===== src/rtl/riscv_pkg.sv =====
// Shared fetch-stage types and constants for the RISC-V core.
package riscv_pkg;

    localparam logic [31:0] NOP_INSTR        = 32'h0000_0013;
    localparam logic [31:0] DEFAULT_RESET_PC = 32'h0000_0000;

    typedef struct packed {
        logic [31:0] pc;
        logic [31:0] instr;
        logic        misaligned;
    } fetch_entry_t;

    typedef enum logic [0:0] {
        RUN  = 1'b0,
        HALT = 1'b1
    } fetch_state_t;

    function automatic logic [31:0] pc_plus4(input logic [31:0] pc);
        return pc + 32'd4;
    endfunction

endpackage


===== src/rtl/fetch_fifo.sv =====
// Small FIFO of fetched entries; head is presented from storage and zeroed when empty.
module fetch_fifo
    import riscv_pkg::*;
#(
    parameter int unsigned DEPTH = 2
) (
    input  logic         clk,
    input  logic         rstn,
    input  logic         i_push,
    input  fetch_entry_t i_data,
    input  logic         i_pop,
    input  logic         i_flush,
    output fetch_entry_t o_head,
    output logic         o_full,
    output logic         o_empty
);

    localparam int unsigned AW = $clog2(DEPTH);

    generate
        if (DEPTH < 2 || (DEPTH & (DEPTH - 1)) != 0) begin : g_bad_depth
            $error("fetch_fifo: DEPTH must be a power of 2 and at least 2");
        end
    endgenerate

    logic [AW:0]  r_wr_ptr;
    logic [AW:0]  r_rd_ptr;
    fetch_entry_t r_mem [DEPTH];

    logic w_push;
    logic w_pop;

    // Extra pointer MSB separates full from empty when the index bits match.
    assign o_empty = (r_wr_ptr == r_rd_ptr);
    assign o_full  = (r_wr_ptr[AW] != r_rd_ptr[AW]) &&
                     (r_wr_ptr[AW-1:0] == r_rd_ptr[AW-1:0]);

    assign w_pop  = i_pop && !o_empty && !i_flush;
    assign w_push = i_push && (!o_full || w_pop) && !i_flush;

    always_ff @(posedge clk) begin
        if (!rstn) begin
            r_wr_ptr <= '0;
            r_rd_ptr <= '0;
        end else if (i_flush) begin
            r_wr_ptr <= '0;
            r_rd_ptr <= '0;
        end else begin
            if (w_push) begin
                r_wr_ptr <= r_wr_ptr + 1'b1;
            end
            if (w_pop) begin
                r_rd_ptr <= r_rd_ptr + 1'b1;
            end
        end
    end

    always_ff @(posedge clk) begin
        if (w_push) begin
            r_mem[r_wr_ptr[AW-1:0]] <= i_data;
        end
    end

    assign o_head = o_empty ? '0 : r_mem[r_rd_ptr[AW-1:0]];

endmodule


===== src/rtl/instr_fetch_unit.sv =====
// Fetch stage: owns the PC, fetches one word per cycle into a FIFO, handles redirects.
module instr_fetch_unit
    import riscv_pkg::*;
#(
    parameter logic [31:0] RESET_PC = DEFAULT_RESET_PC,
    parameter int unsigned DEPTH    = 2
) (
    input  logic        clk,
    input  logic        rstn,
    output logic [31:0] imem_addr,
    input  logic [31:0] imem_rdata,
    input  logic        redirect_valid,
    input  logic [31:0] redirect_pc,
    output logic        id_valid,
    input  logic        id_ready,
    output logic [31:0] id_instr,
    output logic [31:0] id_pc,
    output logic [31:0] id_pc_plus4,
    output logic        id_misaligned
);

    fetch_state_t r_state;
    fetch_state_t w_state_next;
    logic [31:0]  r_pc;
    logic [31:0]  w_pc_next;

    logic         w_push;
    logic         w_pop;
    logic         w_fetch;
    logic         w_full;
    logic         w_empty;
    fetch_entry_t w_entry;
    fetch_entry_t w_head;

    assign imem_addr = r_pc;
    assign w_pop     = id_valid && id_ready;
    // A pop this cycle frees the slot the new fetch lands in.
    assign w_fetch   = (r_state == RUN) && !redirect_valid && (!w_full || w_pop);

    always_ff @(posedge clk) begin
        if (!rstn) begin
            r_state <= RUN;
            r_pc    <= RESET_PC;
        end else begin
            r_state <= w_state_next;
            r_pc    <= w_pc_next;
        end
    end

    always_comb begin
        w_state_next = r_state;
        w_pc_next    = r_pc;
        w_push       = 1'b0;
        w_entry      = '0;
        if (redirect_valid) begin
            w_pc_next    = redirect_pc;
            w_state_next = RUN;
        end else if (w_fetch) begin
            w_push = 1'b1;
            if (r_pc[1:0] == 2'b00) begin
                w_entry   = '{pc: r_pc, instr: imem_rdata, misaligned: 1'b0};
                w_pc_next = pc_plus4(r_pc);
            end else begin
                // Misaligned target: hand decode a NOP marker and stop until redirected.
                w_entry      = '{pc: r_pc, instr: NOP_INSTR, misaligned: 1'b1};
                w_state_next = HALT;
            end
        end
    end

    fetch_fifo #(
        .DEPTH (DEPTH)
    ) u_fifo (
        .clk     (clk),
        .rstn    (rstn),
        .i_push  (w_push),
        .i_data  (w_entry),
        .i_pop   (w_pop),
        .i_flush (redirect_valid),
        .o_head  (w_head),
        .o_full  (w_full),
        .o_empty (w_empty)
    );

    assign id_valid      = !w_empty;
    assign id_instr      = w_head.instr;
    assign id_pc         = w_head.pc;
    assign id_misaligned = w_head.misaligned;
    assign id_pc_plus4   = w_empty ? 32'h0 : pc_plus4(w_head.pc);

endmodule


===== config.mk =====
export PLATFORM = asap7
export DESIGN_NAME = instr_fetch_unit
export DESIGN_NICKNAME = d
export VERILOG_FILES = /design/src/rtl/riscv_pkg.sv /design/src/rtl/fetch_fifo.sv /design/src/rtl/instr_fetch_unit.sv
export SDC_FILE = /design/constraint.sdc
export NUM_CORES = 1
export LEC_CHECK = 0
export BUFFER_PORTS_ARGS = -buffer_cell BUFx2_ASAP7_75t_R
export CAP_MARGIN = 20
export CORE_UTILIZATION = 30
export CORNER = TC
export CTS_BUF_LIST = BUFx8_ASAP7_75t_R
export DETAILED_ROUTE_END_ITERATION = 8
export HOLD_SLACK_MARGIN = 15.0
export PLACE_DENSITY = 0.55
export SETUP_SLACK_MARGIN = 50.0
export SLEW_MARGIN = 20
export SYNTH_ARGS = -nofsm -noshare
export SYNTH_HDL_FRONTEND = slang
export SYNTH_SLANG_ARGS = --single-unit

===== constraint.sdc =====
# times in ps, capacitances in fF
create_clock -name clk -period 850 [get_ports clk]
set_clock_uncertainty 5 [all_clocks]
set_input_delay 42.5 -clock clk [delete_from_list [all_inputs] [get_ports clk]]
set_output_delay 42.5 -clock clk [all_outputs]
set_load 0.5 [all_outputs]

# == Yosys cells after proc, flatten, opt, wreduce, memory -nomap -nowiden ==
# Memories as Yosys holds them, arrays and structs flattened. A register that Yosys moved wholly into a read port is not among the register bits.
# Index checks and enable logic that the tools add are counted.
# op_classes
reduce_logical,19
bitwise_logic,3
n_eq_ne,3
n_addsub,4
n_mux,14
# op_table
cell,count
two-way mux 65 bit,3
two-way mux 32 bit,4
adder 32 x 3 -> 32 bit (second input constant),2
two-way mux 33 bit,1
logical AND 1 bit,8
two-way mux 1 bit,6
adder 2 x 1 -> 2 bit (second input constant),2
AND reduction 2 bit,2
nonzero test 2 bit,2
zero test 1 bit,3
NOT 1 bit,3
equality test 2 bit,1
zero test 2 bit,1
logical OR 1 bit,2
OR reduction 2 bit,1
equality test 1 bit,1
inequality test 1 bit,1
# totals
input_bits,68
elab_cells,48
register_bits,37
out_inout_bits,130
ramBits,130
memories,1
# memory_table
memory,words,word_bits,rd,rd_ports_with_merged_regs,wr,line,source
u_fifo.r_mem,2,65,1,1,1,fetch_fifo.sv:28,fetch_entry_t r_mem [DEPTH];

# == Depth between registers and ports, before layout ==
# Gate-level depths: netlist (run 1).
# logic_depth
ltp_word,11
depth_mapped,9
ltp_nobuf,7

# == By module ==
# Synthesis (run 1) repeated with hierarchy kept, for this count alone.
# unflattened
cells_unflattened,1185
area_unflattened_um2,140.318
# by_module_without_submodules
mod,n_inst,cells_each,area_each_um2
fetch_fifo,1,752,91.971
instr_fetch_unit,1,433,48.347

# == Worst setup path after synthesis (run 1) ==
# Ideal clock, no wire load.
# synth_timing
path_kind,register to output
start,reg u_fifo.r_wr_ptr[0]
end,out id_pc_plus4[16]
t_arrival_ps,338.0
path_slack_ps,464.5
path_stages_with_launch,8
path_cell_list,DFFHQNx1 -> BUFx6f -> XNOR2x1 -> AO221x2 -> OR3x1 -> OR5x1 -> OR5x1 -> XNOR2x1
# synth_via
elab_chain_len,4
# synth_lines
item,line,source
start: declaration,fetch_fifo.sv:26,logic [AW:0] r_wr_ptr;
start signal: assignment,fetch_fifo.sv:50,r_wr_ptr <= r_wr_ptr + 1'b1;
equality test 2 bit (*),fetch_fifo.sv:34,assign o_empty = (r_wr_ptr == r_rd_ptr);
two-way mux 65 bit,fetch_fifo.sv:64,assign o_head = o_empty ? '0 : r_mem[r_rd_ptr[AW-1:0]];
adder 32 x 3 -> 32 bit,riscv_pkg.sv:19,return pc + 32'd4;
two-way mux 32 bit (*),instr_fetch_unit.sv:89,assign id_pc_plus4 = w_empty ? 32'h0 : pc_plus4(w_head.pc);
end: declaration,instr_fetch_unit.sv:18,"output logic [31:0] id_pc_plus4,"
# Every way passes the cells marked *; elsewhere a longest branch is shown, timed or not.

==> out/results.tsv, run 1 <==
stage	metric	value	unit
outcome	status	complete, no violations	
synthesis	synth.avg_cell_area	0.122	sq um
synthesis	syn_inst	1104	
worst_setup_path	cp.depth	7	
clocking	cts-resized-gates	0	
grt	grt_first_pass_wirelength	5.20	mm
power_and_ir_drop	intPower	500	uW
worst_setup_path	worstPathMaxFanout	58	
route	ant_nets	0	
worst_setup_path	cp_slowest_cell	DFFHQNx3	
worst_setup_path	worst_setup_path_start_kind	flop	
floorplan	core_area	445	sq um
finish	fin_util	35.5	%
synthesis	synth_compound_area_share	22.9	%
worst_setup_path	r2r_slack	381	ps
route	wirelength_m2	1.59	mm
synthesis	yosys.area_share.simple	29.0	%
timing	final.setup.tns	0	ps
worst_setup_path	crit_chain	INVx2, AO221x2, OR3x1, OR4x1, OR4x1, XNOR2x1, BUFx2	
synthesis	ys_ff_latch	168	
timing	fmax	1630	MHz
synthesis	yosys.area_share.adder	0	%
clocking	clk_latency	66	ps
power_and_ir_drop	swShare	30.0	%
finish	antenna_cells	0	
power_and_ir_drop	powerDensity	4520	mW/mm^2
synthesis	yosysTopAreaCell	DFFHQNx1	
worst_setup_path	path_buf_inv	2	
clocking	clock-root-buffer	BUFx8	
timing	setup_ws	238	ps
timing	maxSlewViolCount	0	
route	drc	0	
worst_hold_path	hold_end	imem_addr[0]$_SDFFE_PN0P_	
worst_setup_path	path_delay_family	simple AND/OR/NAND/NOR gates	
floorplan	rows	78	
floorplan	die-area	537	sq um
finish	nets	1368	
job	cap_violations	0	
power_and_ir_drop	pwr-share-seq	47.3	%
synthesis	async_flop_share	0	%
timing	worst_pin_slew	240	ps
finish	fillCellCount	2219	
clocking	ctsHoldBuffers	50	
worst_setup_path	endpoint_kind	primary output	
floorplan	io_pins	198	
power_and_ir_drop	p_comb_share	27.9	%
synthesis	synthTopCellsByArea	DFFHQNx1, NAND2x1, OA21x2	
power_and_ir_drop	total_power	714	uW
power_and_ir_drop	power_switching	214	uW
clocking	tritoncts	done	
route	vias	10300	
finish	stdcell_area	158	sq um
timing	hold_ws	20.1	ps
power_and_ir_drop	vdd_drop_max	1.43	mV
finish	drive_gt1_share	45.5	%
worst_setup_path	path_class	flop to primary output	
clocking	clockBufferDepth	2	
worst_setup_path	cp.arrival	565	ps
finish	syn_to_final_growth	17.5	%
synthesis	yosys_warnings	1	
clocking	cts_buffers	17	
grt	grt_usage	7.77	%
timing	min_period	612	ps
route	routed-wl-m4	250	um
power_and_ir_drop	power_leakage	141	nW
clocking	cts_setup_buffers	0	
clocking	path_clk_slew	19	ps
place	hpwl	2.53	mm
place	dpl.cell_count	1383	
floorplan	die_w	23.2	um
worst_setup_path	required	803	ps
grt	overflow	0	
place	port_buffers	197	
place	place_area	148	sq um
place	place_ws	310	ps
timing	rsz0062_at_grt	no	
worst_hold_path	hold_depth	3	
floorplan	start_util	30.2	%
grt	grt_pass1_vias	9259	
route	m3RoutedLength	1.53	mm
worst_hold_path	hp-start	redirect_pc[0]	
route	vias_per_cell	7.01	
synthesis	yosysSeqAreaShare	36.4	%
worst_setup_path	r2r-end	u_fifo.r_wr_ptr[1]$_SDFFE_PP0P_	
timing	setup_viol	0	
route	drt-total-wl	3.50	mm
worst_setup_path	max_stage_delay	97	ps
route	drtIter0Drc	250	
clocking	htreeDepth	4	
finish	fin_cells	1469	
grt	grt_max_degree	76	
route	first_pass_iters	3	
power_and_ir_drop	clockPowerShare	24.8	%
route	routedWlPerCell	2.38	um
synthesis	synth_area	135	sq um
floorplan	die_h	23.2	um
timing	hold_viol_final	0	
synthesis	synthXorXnorAreaFrac	4.09	%
clocking	cts_sinks	168	
timing	maxSlewHeadroom	24.9	%
timing	min_period_over_period	72.0	%
synthesis	synthDistinctLibCells	31	
worst_setup_path	r2r.worst_path.cells	6	
synthesis	syn-num-nets	1172	
synthesis	yosys_most_used_dff	DFFHQNx1	
worst_setup_path	critPathMostFrequentCell	OR4x1	
synthesis	synth.top_cell.area_share	36.4	%
worst_hold_path	hold_class	primary input to flop	
synthesis	synth_comb_area_leader	simple AND/OR/NAND/NOR gates	
place	gp_congestion	0.536	
worst_setup_path	reg2reg_from	u_fifo.r_wr_ptr[0]$_SDFFE_PP0P_	
## per-layer routing
metal  global-route usage (%)  up-vias  share of wire (%)
M2                       19.9     5546                 45
M3                       13.9      516                 44
M5                       2.22        0                3.8
M7                          0        -                  0
M6                          0        0                  0
M4                       2.15      134                7.1
M1                          -     4103                  -
## flip-flops by register name (all words and copies together), names as in the netlist, named ones only
signal           cells
u_fifo.r_rd_ptr      2
u_fifo.r_mem       130
imem_addr           32
r_state              1
u_fifo.r_wr_ptr      2
## cells by family (layout without fill, tap and decap cells)
kind of cell | count (synthesis) | in the layout
and+or+nand+nor | 430 | 430
DFF | 168 | 168
xor gates and xnor gates | 34 | 34
buffers and inverters | 176 | 385
AOI/OAI and AO/OA | 296 | 296
## worst max path at each step
stage                                     from         endpoint  slack (ps)
2_1_floorplan  u_fifo.r_wr_ptr[0]$_SDFFE_PP0P_  id_pc_plus4[16]         464
6_report                                  flop  id_pc_plus4[28]         238
4_1_cts                                   flop  id_pc_plus4[28]         234
5_1_grt                                   flop  id_pc_plus4[28]         213
3_3_place_gp                              flop  id_pc_plus4[28]         315
3_5_place_dp                              flop  id_pc_plus4[28]         310
## power groups by stage
stage	clock, mW	sequential, mW	combinational, mW
detailed placement	0	0.346	0.194
CTS	0.180	0.338	0.199
finish	0.177	0.338	0.199
floorplan	0	0.341	0.162
global route	0.187	0.340	0.210
global placement	0	0.346	0.193
## worst register-to-register path: stages, from the launching register on
cell      delay, ps
DFFHQNx1         77
XNOR2x1          53
AO31x2           40
OR3x1           100
BUFx6f           82
XOR2x2           84
AND2x2           20
## synth_stat cells (all sizes together), types with 2 or more instances
cell type  instances
AND2              99
AND3              43
AND4               4
AO21              99
AO221              7
AO31               2
AO32               7
AOI21             21
BUF               81
DFFHQN           168
INV               95
NAND2            123
NAND3              2
NOR2              54
NOR3               7
OA21              99
OA211             51
OAI21              7
OR2               21
OR3               38
OR4               29
OR5               10
XNOR2             26
XOR2               8
## cell type report
cell class | count | area, sq um | share of cell area (%)
clock buffer | 19 | 3.32 | 2.10
inverter | 95 | 4.18 | 2.65
clock inverter | 13 | 1.57 | 0.997
sequential | 168 | 49.0 | 31.0
tap | 156 | 4.55 | 2.88
timing repair buffer | 258 | 20.0 | 12.6
multi-input combinational | 760 | 75.4 | 47.7
## placed cells by master, fill, tap and decap left out, drive strengths merged, types with 7 or more instances in the layout
cell / instances
AND2: 99
AND3: 43
AO21: 99
AO221: 7
AO32: 7
AOI21: 21
BUF: 277
DFFHQN: 168
INV: 106
NAND2: 123
NOR2: 54
NOR3: 7
OA21: 99
OA211: 51
OAI21: 7
OR2: 21
OR3: 38
OR4: 29
OR5: 10
XNOR2: 26
XOR2: 8
Note: power is estimated with default switching activity, not from simulation.
==> run 2, diff against run 1 <==
- PLACE_DENSITY: 0.55 -> 0.57
- clock period: 850 -> 544 ps (I/O delays scaled with it)
==> run 2 against run 1 <==
  * Total power up 59%
  * Clock-buffer cell count down 2
  * Critical path depth up 1
  * Combinational power up 60%
  * Largest cell class unchanged
==> out/results.tsv, run 2 (synthesis gave the netlist of run 1 again) <==
stage	metric	value	unit
timing	setup_viol	0	
timing	min_period_over_period	87.8	%
floorplan	die_w	23.2	um
clocking	clock-root-buffer	BUFx8	
worst_setup_path	required	512	ps
clocking	path_clk_slew	21	ps
timing	min_period	477	ps
finish	multi_input_area	75.6	sq um
timing	final.setup.tns	0	ps
route	vias_per_cell	6.89	
timing	maxSlewHeadroom	27.2	%
floorplan	start_util	30.2	%
clocking	cts_buffers	17	
finish	fillCellCount	2235	
worst_setup_path	path_class	flop to primary output	
timing	worst_pin_slew	233	ps
place	gp_congestion	0.543	
clocking	cts_sinks	168	
finish	nets	1454	
timing	hold_viol_final	0	
finish	layout_common_cells	BUFx2, DFFHQNx1, NAND2x1	
timing	rsz0062_at_grt	no	
worst_setup_path	critPathMostFrequentCell	OR4x1	
worst_hold_path	hold_depth	4	
power_and_ir_drop	vdd_drop_max	2.31	mV
timing	hold_ws	19.8	ps
timing	maxSlewViolCount	0	
route	ant_nets	0	
worst_setup_path	worst_setup_path_start_kind	flop	
clocking	htreeDepth	4	
job	cap_violations	0	
clocking	clk_latency	67	ps
worst_setup_path	endpoint_kind	primary output	
route	vias	10700	
finish	seqCellArea	49.0	sq um
floorplan	core_area	445	sq um
finish	syn_to_final_growth	22.7	%
floorplan	rows	78	
route	m3RoutedLength	1.57	mm
worst_setup_path	r2r-end	u_fifo.r_mem[1][52]$_DFFE_PP_	
timing	fmax	2090	MHz
worst_setup_path	r2r_slack	104	ps
floorplan	io_pins	198	
route	drc	0	
worst_setup_path	crit_chain	BUFx6f, AND2x2, AO221x1, OR4x1, OR4x2, OR4x1, XNOR2x1, BUFx2	
grt	overflow	0	
place	hpwl	2.59	mm
worst_setup_path	endpoint	id_pc_plus4[28]	
finish	final_common_cell	BUFx2	
route	routedWlPerCell	2.30	um
worst_hold_path	hold_class	primary input to flop	
floorplan	die_h	23.2	um
worst_setup_path	max_stage_delay	84	ps
route	top_layer	M5	
route	wirelength_m2	1.62	mm
outcome	status	complete, no violations	
worst_setup_path	reg2reg_from	u_fifo.r_rd_ptr[0]$_SDFFE_PP0P_	
place	port_buffers	197	
finish	antenna_cells	0	
worst_setup_path	worstPathMaxFanout	15	
floorplan	die-area	537	sq um
clocking	tritoncts	done	
worst_setup_path	cp_slowest_cell	DFFHQNx3	
grt	grt_usage	7.95	%
route	routed-wl-m4	249	um
grt	grt_first_pass_wirelength	5.34	mm
route	drt-total-wl	3.58	mm
power_and_ir_drop	power_leakage	149	nW
finish	drive_gt1_share	49.1	%
finish	largest_reg_flops	130	
route	drtIter0Drc	273	
clocking	clockBufferDepth	2	
worst_setup_path	cp.arrival	445	ps
worst_setup_path	r2r.worst_path.cells	9	
power_and_ir_drop	powerDensity	6870	mW/mm^2
grt	grt_pass1_vias	9707	
grt	grt_max_degree	97	
route	first_pass_iters	4	
## run 2: cell count changes in the layout (fill, tap and decap cells not counted), moves of 2 or more
cell	change
BUFx16f	-4
INVx4	+2
BUFx8	-2
BUFx2	+66
INVx8	+2
INVx2	-3
BUFx3	+16
CKINVDCx6p67	+2
BUFx6f	+5
## run 2: stage by stage
stage / power, mW / cells / setup WS (ps) / util, % / area, sq um
6_report: 1.13 / 1555 / 66.6 / 37.1 / 165
5_1_grt: 1.17 / 1555 / 50.5 / 37.1 / 165
4_1_cts: 1.14 / 1539 / 50.8 / 36.7 / 163
3_5_place_dp: 0.844 / 1387 / 87.7 / 33.4 / 149
3_3_place_gp: 0.843 / 1387 / 91.7 / 33.4 / 149
2_1_floorplan: 0.786 / 1104 / 174 / - / 135
## run 2: per-layer routing
metal  up-vias  track usage [%]
M1        4278                -
M2        5758             20.1
M3         528             14.2
M4         145             2.36
M5           0             2.48
M6           0                0
M7           -                0
## run 2: what timing repair did
item / in CTS / in global routing
pin swaps: 1 / 4
gates resized for setup: 4 / 7
setup buffers: 5 / 13
gates cloned: 0 / 1
hold buffers: 115 / 1
endpoints found under the hold margin: 98 / 1
setup endpoints to repair: 56 / 32
## run 2: final cells by class
type / count / share of cell area [%]
clock buffer: 17 / 1.80
clock inverter: 15 / 1.51
inverter: 95 / 2.56
multi-input combinational: 761 / 45.8
sequential: 168 / 29.7
tap: 156 / 2.76
timing repair buffer: 343 / 15.9
## run 2: how the worst min path moves through the flow
| stage | endpoint | from | slack, ps |
|---|---|---|---|
| 3_3_place_gp | imem_addr[16]$_SDFFE_PN0P_ | redirect_pc[16] | 50 |
| 5_1_grt | imem_addr[27]$_SDFFE_PN0P_ | redirect_pc[27] | 15 |
| 2_1_floorplan | imem_addr[24]$_SDFFE_PN0P_ | redirect_pc[24] | 30 |
| 4_1_cts | imem_addr[28]$_SDFFE_PN0P_ | redirect_pc[28] | 15 |
| 6_report | u_fifo.r_wr_ptr[0]$_SDFFE_PP0P_ | redirect_valid | 20 |
| 3_5_place_dp | imem_addr[16]$_SDFFE_PN0P_ | redirect_pc[16] | 51 |
## run 2: worst max-delay path: cells and delay by family (launching register included)
kind                   cells  cell delay, ps
AND/OR/NAND/NOR            4             178
XOR/XNOR                   1              23
AO/OA/AOI/OAI              1              38
flip-flops                 1              84
buffers and inverters      2              51
## run 2: where the power goes
| part | leakage (nW) | switching [mW] | internal (mW) |
|---|---|---|---|
| clock network | 6.15 | 0.161 | 0.124 |
| registers | 38.4 | 0.0542 | 0.475 |
| logic | 105 | 0.137 | 0.182 |
==> run 3, diff against run 2 <==
- CORE_UTILIZATION: 30 -> 29
- PLACE_DENSITY: 0.57 -> 0.54
- clock period: 544 -> 460 ps (I/O delays scaled with it)
==> run 3 against run 2 <==
  * First-iteration DRC count fell by 42%
  * Design area grew 1.3%
  * Combinational power increased by 22%
  * The run now ends with setup timing unresolved
  * Total power up 17%
  * Critical path type unchanged
  * Largest power group unchanged
  * Critical path depth is 1 higher
  * Sequential power up 18%
==> out/results.tsv, run 3 (synthesis gave the netlist of run 1 again) <==
stage	metric	value	unit
worst_setup_path	endpoint_kind	primary output	
power_and_ir_drop	total_power	1.32	mW
timing	min_period_over_period	100	%
timing	fmax	2170	MHz
floorplan	rows	79	
grt	grt_first_pass_wirelength	5.46	mm
worst_setup_path	path_delay_family	simple AND/OR/NAND/NOR gates	
route	vias_per_cell	6.84	
route	vias	10800	
worst_setup_path	path_buf_inv	3	
worst_setup_path	cp.arrival	433	ps
floorplan	start_util	29.3	%
place	dpl.cell_count	1399	
power_and_ir_drop	power_leakage	155	nW
clocking	cts_buffers	17	
grt	grt_pass1_vias	9965	
worst_setup_path	worst_setup_path_start_kind	flop	
power_and_ir_drop	powerDensity	7910	mW/mm^2
outcome	violations	setup timing	
finish	layout_common_cells	BUFx2, DFFHQNx1, NAND2x1	
route	drt-total-wl	3.61	mm
timing	final.setup.tns	-1.40	ps
finish	largest_reg_flops	130	
floorplan	die_w	23.5	um
route	routedWlPerCell	2.28	um
finish	syn_to_final_growth	24.2	%
place	port_buffers	197	
clocking	clk_latency	66	ps
clocking	cts_sinks	168	
floorplan	io_pins	198	
timing	hold_viol_final	0	
timing	worst_pin_slew	213	ps
worst_setup_path	max_stage_delay	91	ps
worst_setup_path	required	432	ps
floorplan	core_area	458	sq um
grt	grt_usage	7.78	%
worst_setup_path	cp_slowest_cell	DFFHQNx3	
worst_setup_path	path_class	flop to primary output	
route	drc	0	
timing	hold_ws	19.2	ps
worst_setup_path	worstPathMaxFanout	7	
place	hpwl	2.61	mm
clocking	clock-root-buffer	BUFx8	
place	gp_congestion	0.540	
finish	fin_util	36.4	%
power_and_ir_drop	vdd_drop_max	2.64	mV
finish	nets	1482	
timing	min_period	461	ps
finish	final_common_cell	BUFx2	
clocking	clockBufferDepth	2	
grt	grt_max_degree	67	
finish	fillCellCount	2289	
timing	setup_ws	-1.16	ps
clocking	tritoncts	done	
finish	fin_cells	1584	
outcome	status	finished with violations	
route	drtIter0Drc	159	
job	cap_violations	0	
timing	maxSlewViolCount	0	
route	first_pass_iters	4	
finish	drive_gt1_share	50.4	%
timing	setup_viol	2	
timing	rsz0062_at_grt	yes	
route	ant_nets	0	
timing	maxSlewHeadroom	33.3	%
clocking	path_clk_slew	18	ps
finish	antenna_cells	0	
clocking	htreeDepth	4	
floorplan	die-area	554	sq um
worst_setup_path	crit_chain	BUFx12f, AND2x4, AO221x1, OR4x1, OR4x1, BUFx3, OR3x1, AOI21x1, BUFx3	
floorplan	die_h	23.5	um
grt	overflow	0	
worst_hold_path	hold_class	primary input to flop	
[run 3: cell count changes in the layout (fill, tap and decap cells not counted), sizes merged]
cell / before / now
CKINVDC: 4 / 0
OR4: 30 / 29
INV: 106 / 108
BUF: 360 / 390
[run 3: area by class of cell]
class | instances | area, sq um | area share [%]
inverters | 95 | 4.29 | 2.57
clock buffers | 18 | 3.15 | 1.88
flip-flops and latches | 168 | 49.0 | 29.3
multi-input cells | 760 | 75.9 | 45.4
clock inverters | 13 | 0.977 | 0.585
well taps | 158 | 4.61 | 2.76
repair buffers | 372 | 29.1 | 17.4
[run 3: final timing paths]
path	from	to	slack [ps]	cells past startpoint
max reg2reg	imem_addr[5]$_SDFFE_PN0P_	imem_addr[27]$_SDFFE_PN0P_	71	6
min reg2reg	u_fifo.r_mem[0][43]$_DFFE_PP_	u_fifo.r_mem[0][43]$_DFFE_PP_	60	2
max	flop	id_pc_plus4[22]	-1	9
min	rstn	imem_addr[10]$_SDFFE_PN0P_	19	2
[run 3: where the power goes]
group,internal [mW],leakage [nW],switching [mW],total [mW]
Clock,0.143,5.35,0.163,0.306
Combinational,0.223,111,0.165,0.389
Sequential,0.563,38.4,0.0635,0.626
[run 3: timing repair]
action,CTS,global route
setup buffers,21,5
hold endpoints to repair,98,1
pin swaps,27,21
gates resized for setup,45,4
setup endpoints to repair,66,35
gates cloned,3,0
hold buffers,124,1
[run 3: worst register-to-register path: stages, from the launching register on]
cell	delay, ps
DFFHQNx1	71
OR5x1	74
OR4x1	81
OR3x1	56
OR5x1	56
NOR2x1	13
AO221x1	20
[run 3: routing by layer]
metal  up-vias  global-route usage (%)  part of all wire (%)  wire (um)
M2        5883                    19.1                    45       1610
M5           0                    2.54                   4.1        147
M3         481                    14.5                    45       1630
M1        4329                       -                     -          -
M4         142                    2.07                   6.2        224
M6           0                       0                     0          0
M7           -                       0                     0          0
[run 3: stage by stage]
| stage | cell area (sq um) | setup slack (ps) |
|---|---|---|
| global route | 167 | -16.3 |
| detailed placement | 150 | 48.3 |
| finish | 167 | -1.16 |
| global placement | 150 | 51.6 |
| floorplan | 135 | 94.0 |
| CTS | 166 | -6.28 |
